===== config.mk =====
export PLATFORM = asap7
export DESIGN_NAME = uart_rx_flat
export DESIGN_NICKNAME = d
export VERILOG_FILES = /design/src/rtl/uart_rx_if.sv /design/src/rtl/uart_rx.sv /design/src/flat_wrapper.sv
export SDC_FILE = /design/constraint.sdc
export NUM_CORES = 1
export LEC_CHECK = 0
export ABC_AREA = 1
export BUFFER_PORTS_ARGS = -buffer_cell BUFx2_ASAP7_75t_R
export CAP_MARGIN = 5
export CORE_MARGIN = 1.2
export CORE_UTILIZATION = 45
export CORNER = TC
export CTS_CLUSTER_DIAMETER = 20
export DETAILED_ROUTE_END_ITERATION = 16
export PLACE_DENSITY = 0.78
export SETUP_SLACK_MARGIN = 2.0
export SYNTH_ARGS = -nofsm -noshare
export SYNTH_HDL_FRONTEND = slang
export SYNTH_SLANG_ARGS = --single-unit
export TNS_END_PERCENT = 1

===== constraint.sdc =====
# times in ps, capacitances in fF
create_clock -name i_clk -period 360 [get_ports i_clk]
set_input_delay 72 -clock i_clk [delete_from_list [all_inputs] [get_ports i_clk]]
set_output_delay 72 -clock i_clk [all_outputs]
set_load 0.5 [all_outputs]

===== src/rtl/uart_rx_if.sv =====
// Processor-side bus of the UART receiver: FIFO head, pop strobe and sticky error flags.
interface uart_rx_if;
  logic [7:0] UART_data;
  logic       UART_empty;
  logic       UART_rd;
  logic       UART_framing_error;
  logic       UART_overflow;
  logic       UART_clr_err;

  modport master (
    input  UART_data,
    input  UART_empty,
    input  UART_framing_error,
    input  UART_overflow,
    output UART_rd,
    output UART_clr_err
  );

  modport slave (
    output UART_data,
    output UART_empty,
    output UART_framing_error,
    output UART_overflow,
    input  UART_rd,
    input  UART_clr_err
  );
endinterface


===== src/rtl/uart_rx.sv =====
// 8N1 UART receiver: input synchronizer, mid-bit sampling FSM and a small receive FIFO
// with a registered head output and sticky framing/overflow flags.
module uart_rx #(
  parameter int G_BAUD_DIVIDE = 868,
  parameter int G_SYNC_STAGES = 3,
  parameter int G_FIFO_DEPTH  = 4
) (
  input  logic      i_clk,
  input  logic      i_rst,
  input  logic      i_UART_Rx,
  uart_rx_if.slave  io_bus
);

  localparam int C_TW = $clog2(G_BAUD_DIVIDE);
  localparam int C_PW = $clog2(G_FIFO_DEPTH);
  localparam logic [C_TW-1:0] C_HALF    = C_TW'(G_BAUD_DIVIDE / 2 - 1);
  localparam logic [C_TW-1:0] C_FULL    = C_TW'(G_BAUD_DIVIDE - 1);
  localparam logic [C_PW:0]   C_PTR_ONE = (C_PW + 1)'(1);

  typedef enum logic [1:0] {
    S_IDLE,
    S_START,
    S_DATA,
    S_STOP
  } state_t;

  logic [G_SYNC_STAGES-1:0] r_sync;
  logic                     r_rx_prev;
  state_t                   r_state;
  logic [C_TW-1:0]          r_timer;
  logic [2:0]               r_bit_cnt;
  logic [7:0]               r_shreg;
  logic                     r_framing_error;

  logic [7:0]               r_mem [G_FIFO_DEPTH];
  logic [C_PW:0]            r_wr_ptr;
  logic [C_PW:0]            r_rd_ptr;
  logic [7:0]               r_data;
  logic                     r_overflow;

  logic                     w_rx_s;
  logic                     w_expire;
  logic                     w_push;
  logic                     w_empty;
  logic                     w_full;
  logic                     w_pop;
  logic                     w_push_ok;
  logic [C_PW:0]            w_rd_next;
  logic [C_PW:0]            w_wr_next;

  assign w_rx_s   = r_sync[G_SYNC_STAGES-1];
  assign w_expire = (r_timer == '0);

  always_ff @(posedge i_clk) begin
    if (i_rst) begin
      r_sync    <= '1;
      r_rx_prev <= 1'b1;
    end else begin
      r_sync    <= {r_sync[G_SYNC_STAGES-2:0], i_UART_Rx};
      r_rx_prev <= w_rx_s;
    end
  end

  // Clear is applied first so a framing error in the same cycle still wins.
  always_ff @(posedge i_clk) begin
    if (i_rst) begin
      r_state         <= S_IDLE;
      r_timer         <= '0;
      r_bit_cnt       <= '0;
      r_shreg         <= '0;
      r_framing_error <= 1'b0;
    end else begin
      if (io_bus.UART_clr_err) begin
        r_framing_error <= 1'b0;
      end
      case (r_state)
        S_IDLE: begin
          if (r_rx_prev && !w_rx_s) begin
            r_timer <= C_HALF;
            r_state <= S_START;
          end
        end
        S_START: begin
          if (w_expire) begin
            if (w_rx_s) begin
              r_state <= S_IDLE;
            end else begin
              r_timer   <= C_FULL;
              r_bit_cnt <= '0;
              r_state   <= S_DATA;
            end
          end else begin
            r_timer <= r_timer - 1'b1;
          end
        end
        S_DATA: begin
          if (w_expire) begin
            r_shreg   <= {w_rx_s, r_shreg[7:1]};
            r_timer   <= C_FULL;
            r_bit_cnt <= r_bit_cnt + 1'b1;
            if (r_bit_cnt == 3'd7) begin
              r_state <= S_STOP;
            end
          end else begin
            r_timer <= r_timer - 1'b1;
          end
        end
        S_STOP: begin
          if (w_expire) begin
            if (!w_rx_s) begin
              r_framing_error <= 1'b1;
            end
            r_state <= S_IDLE;
          end else begin
            r_timer <= r_timer - 1'b1;
          end
        end
        default: r_state <= S_IDLE;
      endcase
    end
  end

  assign w_push    = (r_state == S_STOP) && w_expire && w_rx_s;
  assign w_empty   = (r_wr_ptr == r_rd_ptr);
  assign w_full    = (r_wr_ptr[C_PW] != r_rd_ptr[C_PW]) &&
                     (r_wr_ptr[C_PW-1:0] == r_rd_ptr[C_PW-1:0]);
  assign w_pop     = io_bus.UART_rd && !w_empty;
  assign w_push_ok = w_push && (!w_full || w_pop);
  assign w_rd_next = w_pop     ? r_rd_ptr + C_PTR_ONE : r_rd_ptr;
  assign w_wr_next = w_push_ok ? r_wr_ptr + C_PTR_ONE : r_wr_ptr;

  always_ff @(posedge i_clk) begin
    if (w_push_ok) begin
      r_mem[r_wr_ptr[C_PW-1:0]] <= r_shreg;
    end
  end

  // The new head is the byte being pushed only when it lands in the slot the read pointer moves to.
  always_ff @(posedge i_clk) begin
    if (i_rst) begin
      r_wr_ptr   <= '0;
      r_rd_ptr   <= '0;
      r_data     <= '0;
      r_overflow <= 1'b0;
    end else begin
      r_wr_ptr <= w_wr_next;
      r_rd_ptr <= w_rd_next;
      if (w_rd_next != w_wr_next) begin
        r_data <= (w_push_ok && (w_rd_next == r_wr_ptr)) ? r_shreg
                                                         : r_mem[w_rd_next[C_PW-1:0]];
      end
      if (io_bus.UART_clr_err) begin
        r_overflow <= 1'b0;
      end
      if (w_push && w_full && !w_pop) begin
        r_overflow <= 1'b1;
      end
    end
  end

  assign io_bus.UART_data          = r_data;
  assign io_bus.UART_empty         = w_empty;
  assign io_bus.UART_framing_error = r_framing_error;
  assign io_bus.UART_overflow      = r_overflow;

endmodule


===== src/flat_wrapper.sv =====
// flat-port wrapper written by rule: the top's interface ports become plain ports
module uart_rx_flat 
#(
  parameter int G_BAUD_DIVIDE = 868,
  parameter int G_SYNC_STAGES = 3,
  parameter int G_FIFO_DEPTH  = 4
)
  (i_clk, i_rst, i_UART_Rx, io_bus_UART_data, io_bus_UART_empty, io_bus_UART_framing_error, io_bus_UART_overflow, io_bus_UART_rd, io_bus_UART_clr_err);
  uart_rx_if io_bus_i ();
  input  logic i_clk;
  input  logic i_rst;
  input  logic i_UART_Rx;
  output wire logic [$bits(io_bus_i.UART_data)-1:0] io_bus_UART_data;
  output wire logic [$bits(io_bus_i.UART_empty)-1:0] io_bus_UART_empty;
  output wire logic [$bits(io_bus_i.UART_framing_error)-1:0] io_bus_UART_framing_error;
  output wire logic [$bits(io_bus_i.UART_overflow)-1:0] io_bus_UART_overflow;
  input wire logic [$bits(io_bus_i.UART_rd)-1:0] io_bus_UART_rd;
  input wire logic [$bits(io_bus_i.UART_clr_err)-1:0] io_bus_UART_clr_err;
  assign io_bus_UART_data = io_bus_i.UART_data;
  assign io_bus_UART_empty = io_bus_i.UART_empty;
  assign io_bus_UART_framing_error = io_bus_i.UART_framing_error;
  assign io_bus_UART_overflow = io_bus_i.UART_overflow;
  assign io_bus_i.UART_rd = io_bus_UART_rd;
  assign io_bus_i.UART_clr_err = io_bus_UART_clr_err;
  uart_rx #(.G_BAUD_DIVIDE(G_BAUD_DIVIDE), .G_SYNC_STAGES(G_SYNC_STAGES), .G_FIFO_DEPTH(G_FIFO_DEPTH)) u_core (.i_clk(i_clk), .i_rst(i_rst), .i_UART_Rx(i_UART_Rx), .io_bus(io_bus_i));
endmodule

==> results of run 1 <==
[how the worst max path moves through the flow]
stage                                               to
2_1_floorplan  u_core.io_bus.UART_data[0]$_SDFFE_PP0P_
5_1_grt        u_core.io_bus.UART_data[6]$_SDFFE_PP0P_
4_1_cts        u_core.io_bus.UART_data[5]$_SDFFE_PP0P_
3_5_place_dp   u_core.io_bus.UART_data[5]$_SDFFE_PP0P_
6_report       u_core.io_bus.UART_data[6]$_SDFFE_PP0P_
3_3_place_gp   u_core.io_bus.UART_data[4]$_SDFFE_PP0P_
[metrics by stage]
| step | instances | util | worst slack [ps] |
|---|---|---|---|
| 2_1_floorplan | 493 | - | 2.30 |
| 3_3_place_gp | 592 | 0.491 | 15.2 |
| 3_5_place_dp | 592 | 0.491 | 6.43 |
| 4_1_cts | 608 | 0.508 | 3.43 |
| 5_1_grt | 623 | 0.522 | 1.96 |
| 6_report | 623 | 0.522 | 16.1 |
[Yosys cell counts (3+ instances only)]
| cell | number |
|---|---|
| INVx1 | 79 |
| DFFHQNx1 | 75 |
| NAND2x1 | 65 |
| NOR2x1 | 60 |
| AOI21x1 | 36 |
| AO21x1 | 33 |
| OA21x2 | 33 |
| NAND3x1 | 19 |
| OAI21x1 | 15 |
| BUFx2 | 14 |
| AND2x2 | 9 |
| XOR2x2 | 7 |
| AND3x1 | 4 |
| BUFx6f | 4 |
| NAND2x2 | 4 |
| NOR2x2 | 4 |
| OA211x2 | 4 |
| XNOR2x2 | 4 |
| AO32x1 | 3 |
| BUFx3 | 3 |
| NOR3x1 | 3 |
| OR3x1 | 3 |
[cell families (layout without fill, tap and decap cells)]
| family | count (synthesis) | in the layout | synth area share |
|---|---|---|---|
| compound gates | 130 | 130 | 0.231 |
| xor+xnor | 12 | 12 | 0.0319 |
| buf+inv | 103 | 149 | 0.0909 |
| flops | 75 | 75 | 0.360 |
| simple gates | 173 | 173 | 0.286 |
[registers in the layout (all words and copies together) (netlist names)]
name and count:
u_core.r_rx_prev 1, u_core.r_mem 32, u_core.r_timer 10, u_core.r_state 2, u_core.r_rd_ptr 3, u_core.io_bus.UART_overflow 1
u_core.io_bus.UART_data 8, u_core.r_sync 3, u_core.r_bit_cnt 3, u_core.io_bus.UART_framing_error 1, u_core.r_shreg 8, u_core.r_wr_ptr 3
[what timing repair did]
item | in CTS | in global routing
endpoints found under the setup margin | 0 | 8
resized for setup | 0 | 5
setup buffers | 0 | 15
[layer usage]
layer	track usage	vias to the layer above	routed length, um
M7	0	-	0
M6	0	0	0
M5	0.0199	0	18
M4	0.0231	16	58
M3	0.131	110	482
M2	0.135	2028	393
M1	-	1634	-
[area by class of cell]
class | instances | area share
Multi-Input combinational cell | 315 | 0.493
Tap cell | 84 | 0.0358
Clock buffer | 15 | 0.0316
Inverter | 82 | 0.0538
Clock inverter | 1 | 0.00107
Timing Repair Buffer | 51 | 0.0651
Sequential cell | 75 | 0.320
[worst max-delay path, stage by stage, from the launching register on]
cell and delay [ps]:
DFFHQNx1 62, XOR2x1 35, NOR2x2 20, AOI21x1 21
BUFx3 25, XOR2x2 36, OA21x2 23, AND3x1 58
OAI21x1 22, NAND2x1 19, AOI21x1 11
[power by group through the flow]
stage,Combinational [uW],Clock (uW),Sequential (uW)
after global placement,384,0,363
after CTS,392,205,353
after global routing,429,213,355
after floorplan,338,0,362
after detailed placement,390,0,364
final,406,203,352
[layout by cell type (no fill, tap or decap), types with 2 or more instances in the layout]
| cell type | Yosys | final |
|---|---|---|
| INVx1 | 79 | 79 |
| DFFHQNx1 | 75 | 75 |
| NAND2x1 | 65 | 65 |
| NOR2x1 | 60 | 60 |
| AOI21x1 | 36 | 36 |
| AO21x1 | 33 | 33 |
| OA21x2 | 33 | 33 |
| BUFx3 | 3 | 32 |
| NAND3x1 | 19 | 18 |
| BUFx2 | 14 | 16 |
| OAI21x1 | 15 | 15 |
| AND2x2 | 9 | 9 |
| BUFx4 | 0 | 9 |
| XOR2x2 | 7 | 7 |
| XNOR2x2 | 4 | 4 |
| NAND2x2 | 4 | 4 |
| NOR2x2 | 4 | 4 |
| AND3x1 | 4 | 4 |
| OA211x2 | 4 | 4 |
| OR3x1 | 3 | 3 |
| AO32x1 | 3 | 3 |
| BUFx10 | 0 | 3 |
| BUFx6f | 4 | 3 |
| AOI211x1 | 2 | 2 |
| NAND3x2 | 1 | 2 |
| AOI221x1 | 2 | 2 |
| NOR3x1 | 3 | 2 |
| INVx3 | 2 | 2 |
| BUFx4f | 0 | 2 |
==> run_results.csv, run 1 <==
group,metric,value,unit
clocking,cts_tree,"done",
hold_path,hold_path_class,"in2reg",
synthesis,synthCells,493,
routing,routed_via_density,6.08,
worst_setup_path,r2r-start,"u_core.r_wr_ptr[1]$_SDFF_PP0_",
worst_setup_path,reg2reg_slack,16,ps
floorplan,io-pin-count,16,
timing,slew_headroom,0.511,
global_route,grt_max_degree,23,
timing,post-route-period-util,0.955,
synthesis,synth.yosys.seq_area_share,0.360,
power,swShare,0.358,
layout,area_growth,12.4,%
timing,fmax,2910,MHz
synthesis,netlist_area,60.8,um^2
worst_setup_path,reg2regPathDepth,10,
place,dp_hpwl,706,um
flow_run,drv_cap,0,
clocking,cts_buffers,9,
timing,drv_slew,0,
timing,hold_viol,0,
global_route,grt_pass1_vias,3694,
hold_path,hold_start,"i_UART_Rx",
layout,final_nets,539,
clocking,clockBufferDepth,2,
routing,wl_per_cell,1.53,um
layout,finish.instance_area,68.4,um^2
floorplan,dieArea,197,um^2
hold_path,min_path_cells,2,
layout,drive_gt1_frac,0.260,
place,place_area,64.4,um^2
routing,vias,3788,
synthesis,syn_avg_cell_area,0.123,um^2
synthesis,dominantRegCellSynth,"DFFHQNx1",
synthesis,synth_cell_types,31,
power,p_leak,0.0667,uW
power,peakVddDrop,0.00400,V
place,port_buffers,15,
routing,wl,952,um
synthesis,yosysTopAreaCell,"DFFHQNx1",
routing,drc_errors,0,
worst_setup_path,critPathLaunchType,"flop",
power,seq_power_share,0.366,
clocking,cts-root-buf,"BUFx4",
clocking,hold_buffers,0,
worst_setup_path,rr_endpoint,"u_core.io_bus.UART_data[6]$_SDFFE_PP0P_",
layout,ff_latch_area,21.9,um^2
timing,fin_skew,4.72,ps
layout,n_fill_cell,659,
synthesis,synthArstFlopShare,0,
power,clockPowerShare,0.211,
floorplan,rows,42,
power,p_sw,344,uW
clocking,ctsHtreeMaxLevel,3,
synthesis,synth_seq_cells,75,
clocking,clk_pin_slew_worst_paths,25,ps
floorplan,die_w,14.0,um
floorplan,die_h,14.0,um
timing,fin_crit,344,ps
power,combinationalPowerShare,0.423,
worst_setup_path,cp.required,418,ps
global_route,overflow,0,
global_route,grt_pass1_wl,1620,um
worst_setup_path,critPathLaunch,"u_core.r_wr_ptr[1]$_SDFF_PP0_",
synthesis,ys_top_cells_by_area,"DFFHQNx1, NAND2x1, NOR2x1",
timing,finalSetupViolCount,0,
place,gp_congestion,0.513,
routing,postRouteAntennaNets,0,
timing,fin_tns_setup,0,ps
layout,diodes,0,
floorplan,core,131,um^2
power,power_density,14100,nW/um^2
power,p_int,617,uW
routing,drt-initial-drc-count,56,
timing,hold_ws,28.7,ps
worst_setup_path,crit_type,"reg2reg",
synthesis,yosysWarnings,1,
worst_setup_path,crit_arrival,402,ps
timing,rsz0062_at_grt,"no",
clocking,clock_sinks,75,
clocking,insertion_delay,65,ps
timing,worst_pin_slew,157,ps
synthesis,synth_top_area_frac,0.360,
power,finalPower,961,uW
layout,multiInputGateArea,33.7,um^2
routing,firstDrtPassIters,3,
hold_path,hold_path_end,"u_core.r_sync[0]$_SDFF_PP1_",
status,status,"complete, no violations",
worst_setup_path,critPathCaptureType,"flop",
synthesis,synth_nets,498,
worst_setup_path,cp_max_fo,8,
floorplan,start_util,0.464,
global_route,grt.total_usage,0.0637,
No activity file was read; power rests on OpenSTA's default activity.
==> run 2, diff against run 1 <==
ABC_AREA = not set   (was 1)
PLACE_DENSITY = 0.75   (was 0.78)
clock period = 380 ps   (was 360 ps; I/O delays follow)
==> run_results.csv, run 2 <==
group,metric,value,unit
timing,fin_ws,7.55,ps
layout,n_fill_cell,642,
worst_setup_path,cpMaxStageDelayCell,"DFFHQNx2",
clocking,insertion_delay,64,ps
timing,fin_crit,372,ps
global_route,m4_usage,0.0274,
power,seq_power_share,0.529,
layout,final_common_cell,"DFFHQNx1",
worst_setup_path,reg2reg_slack,8,ps
hold_path,hold_start,"i_UART_Rx",
clocking,clockBufferDepth,2,
timing,fmax,2680,MHz
worst_setup_path,crit_family,"compound AO/OA/AOI/OAI gates",
timing,worst_pin_slew,172,ps
worst_setup_path,cp.required,432,ps
power,finalPower,452,uW
timing,fin_tns_setup,0,ps
timing,rsz0062_at_grt,"no",
worst_setup_path,rr_endpoint,"u_core.io_bus.UART_data[3]$_SDFFE_PP0P_",
clocking,ctsHtreeMaxLevel,3,
synthesis,synth_comb_area_leader,"simple AND/OR/NAND/NOR gates",
clocking,clk_pin_slew_worst_paths,23,ps
routing,wl,1250,um
clocking,cts_buffers,9,
clocking,cts-root-buf,"BUFx4",
power,swShare,0.242,
floorplan,core,136,um^2
global_route,grt_max_degree,35,
worst_setup_path,crit_path_max_incr_delay,79,ps
synthesis,synth_seq_cells,75,
status,status,"complete, no violations",
power,p_sw,110,uW
synthesis,synth_compound_area_frac,0.210,
power,clockPowerShare,0.368,
place,dp_hpwl,875,um
worst_setup_path,cp_max_fo,9,
global_route,grt_pass1_vias,4174,
hold_path,min_path_cells,2,
global_route,m2_usage,0.178,
worst_setup_path,crit_arrival,425,ps
layout,final_nets,513,
place,dp_worst_setup_slack,3.96,ps
floorplan,rows,43,
place,gp_congestion,0.547,
synthesis,synth_xor_area_frac,0.0390,
layout,most-common-layout-cells,"DFFHQNx1, NAND2x1, OR3x1",
timing,post-route-period-util,0.980,
synthesis,synthArstFlopShare,0,
worst_setup_path,crit_type,"reg2reg",
timing,hold_viol,0,
timing,drv_slew,0,
timing,fin_skew,4.64,ps
synthesis,netlist_area,62.7,um^2
worst_setup_path,reg2regPathDepth,8,
global_route,grt.total_usage,0.0775,
hold_path,hold_path_class,"in2reg",
layout,largest_reg_flops,32,
routing,wl_per_cell,2.08,um
synthesis,synth_nets,503,
global_route,grt_pass1_wl,2000,um
synthesis,synth_cell_types,36,
synthesis,synth_commonest_cells,"DFFHQNx1, NAND2x1, OR3x1",
global_route,overflow,0,
power,power_density,6700,nW/um^2
global_route,grt-busiest-layer,"M2",
place,port_buffers,15,
layout,diodes,0,
routing,drc_errors,0,
synthesis,synth_top_area_frac,0.349,
layout,drive_gt1_frac,0.297,
global_route,grtUsagem3,0.157,
floorplan,io-pin-count,16,
routing,vias,4629,
clocking,cts_tree,"done",
power,combinationalPowerShare,0.103,
power,p_leak,0.0710,uW
floorplan,start_util,0.461,
clocking,clock_sinks,75,
worst_setup_path,r2r-start,"u_core.r_rd_ptr[0]$_SDFF_PP0_",
worst_setup_path,critPathCaptureType,"flop",
synthesis,synth_fa_ha_area_frac,0,
floorplan,dieArea,202,um^2
worst_setup_path,critPathBufInv,1,
timing,finalSetupViolCount,0,
synthesis,synth.yosys.seq_area_share,0.349,
synthesis,dominantRegCellSynth,"DFFHQNx1",
clocking,hold_buffers,0,
timing,slew_headroom,0.464,
synthesis,synthCells,498,
routing,firstDrtPassIters,3,
routing,postRouteAntennaNets,0,
routing,routed_via_density,7.74,
synthesis,syn_avg_cell_area,0.126,um^2
synthesis,ys_top_cells_by_area,"DFFHQNx1, NAND2x1, OR3x1",
worst_setup_path,crit_chain,"XOR2x2 > OR4x2 > AND4x1 > OA211x2 > AO21x1 > OAI21x1 > BUFx6f > AO21x2",
power,p_int,343,uW
flow_run,drv_cap,0,
synthesis,yosysTopAreaCell,"DFFHQNx1",
synthesis,yosysMostFrequentCell,"DFFHQNx1",
floorplan,die_h,14.2,um
layout,area_growth,7.65,%
routing,drt-initial-drc-count,77,
hold_path,hold_path_end,"u_core.r_sync[0]$_SDFF_PP1_",
worst_setup_path,critPathLaunchType,"flop",
synthesis,synth_simple_gate_area_share,0.328,
floorplan,die_w,14.2,um
synthesis,yosysWarnings,1,
power,peakVddDrop,0.00294,V
-- run 2: stage by stage --
step	cells	util	cell area, um^2	hold WS, ps
global route	598	0.496	67.5	27.8
global placement	579	0.479	65.1	45.7
floorplan	498	-	62.7	45.7
finish	598	0.496	67.5	32.9
detailed placement	579	0.479	65.1	46.0
CTS	594	0.492	67.0	32.2
-- run 2: logic make-up after synthesis --
family	count (synthesis)
AND/OR/NAND/NOR	219
buffers and inverters	73
flip-flops	75
XOR/XNOR	15
AO/OA/AOI/OAI	116
-- run 2: power groups by stage --
stage	Clock (uW)	Combinational [uW]	Sequential, uW
global placement	0	45.8	249
finish	167	46.6	239
global route	176	48.9	239
detailed placement	0	46.4	249
floorplan	0	40.9	249
CTS	168	46.6	239
-- run 2: cell type report --
cell class / instances / area (um^2) / share of cell area
Multi-Input combinational cell: 351 / 36.5 / 0.540
Timing Repair Buffer: 39 / 3.43 / 0.0507
Clock buffer: 15 / 1.85 / 0.0274
Tap cell: 86 / 2.51 / 0.0371
Inverter: 32 / 1.41 / 0.0209
Sequential cell: 75 / 21.9 / 0.324
-- run 2: how the worst max path moves through the flow --
stage                                              end  depth (start not counted)                     startpoint
3_3_place_gp   u_core.io_bus.UART_data[3]$_SDFFE_PP0P_                          7  u_core.r_wr_ptr[2]$_SDFF_PP0_
5_1_grt        u_core.io_bus.UART_data[7]$_SDFFE_PP0P_                          7  u_core.r_rd_ptr[0]$_SDFF_PP0_
2_1_floorplan  u_core.io_bus.UART_data[0]$_SDFFE_PP0P_                          8  u_core.r_wr_ptr[2]$_SDFF_PP0_
6_report       u_core.io_bus.UART_data[3]$_SDFFE_PP0P_                          8  u_core.r_rd_ptr[0]$_SDFF_PP0_
3_5_place_dp   u_core.io_bus.UART_data[1]$_SDFFE_PP0P_                          7  u_core.r_wr_ptr[2]$_SDFF_PP0_
4_1_cts        u_core.io_bus.UART_data[1]$_SDFFE_PP0P_                          7  u_core.r_wr_ptr[2]$_SDFF_PP0_
-- run 2: layer usage --
layer  vias to the layer above  wire length [um]  share of wire
M1                        1806                 -              -
M2                        2545               469           0.38
M4                          18               121          0.097
M7                           -                 0              0
M5                           0                16          0.013
M6                           0                 0              0
M3                         260               639           0.51
-- run 2: repair_timing --
action | 4_1_cts | 5_1_grt
setup buffers | 0 | 3
endpoints found under the setup margin | 0 | 8
resized for setup | 0 | 3
-- run 2: worst register-to-register path: stages (launching register included) --
cell and delay (ps):
DFFHQNx2 79, XOR2x2 37, OR4x2 58, AND4x1 30, OA211x2 39, AO21x1 45
OAI21x1 27, BUFx6f 24, AO21x2 22
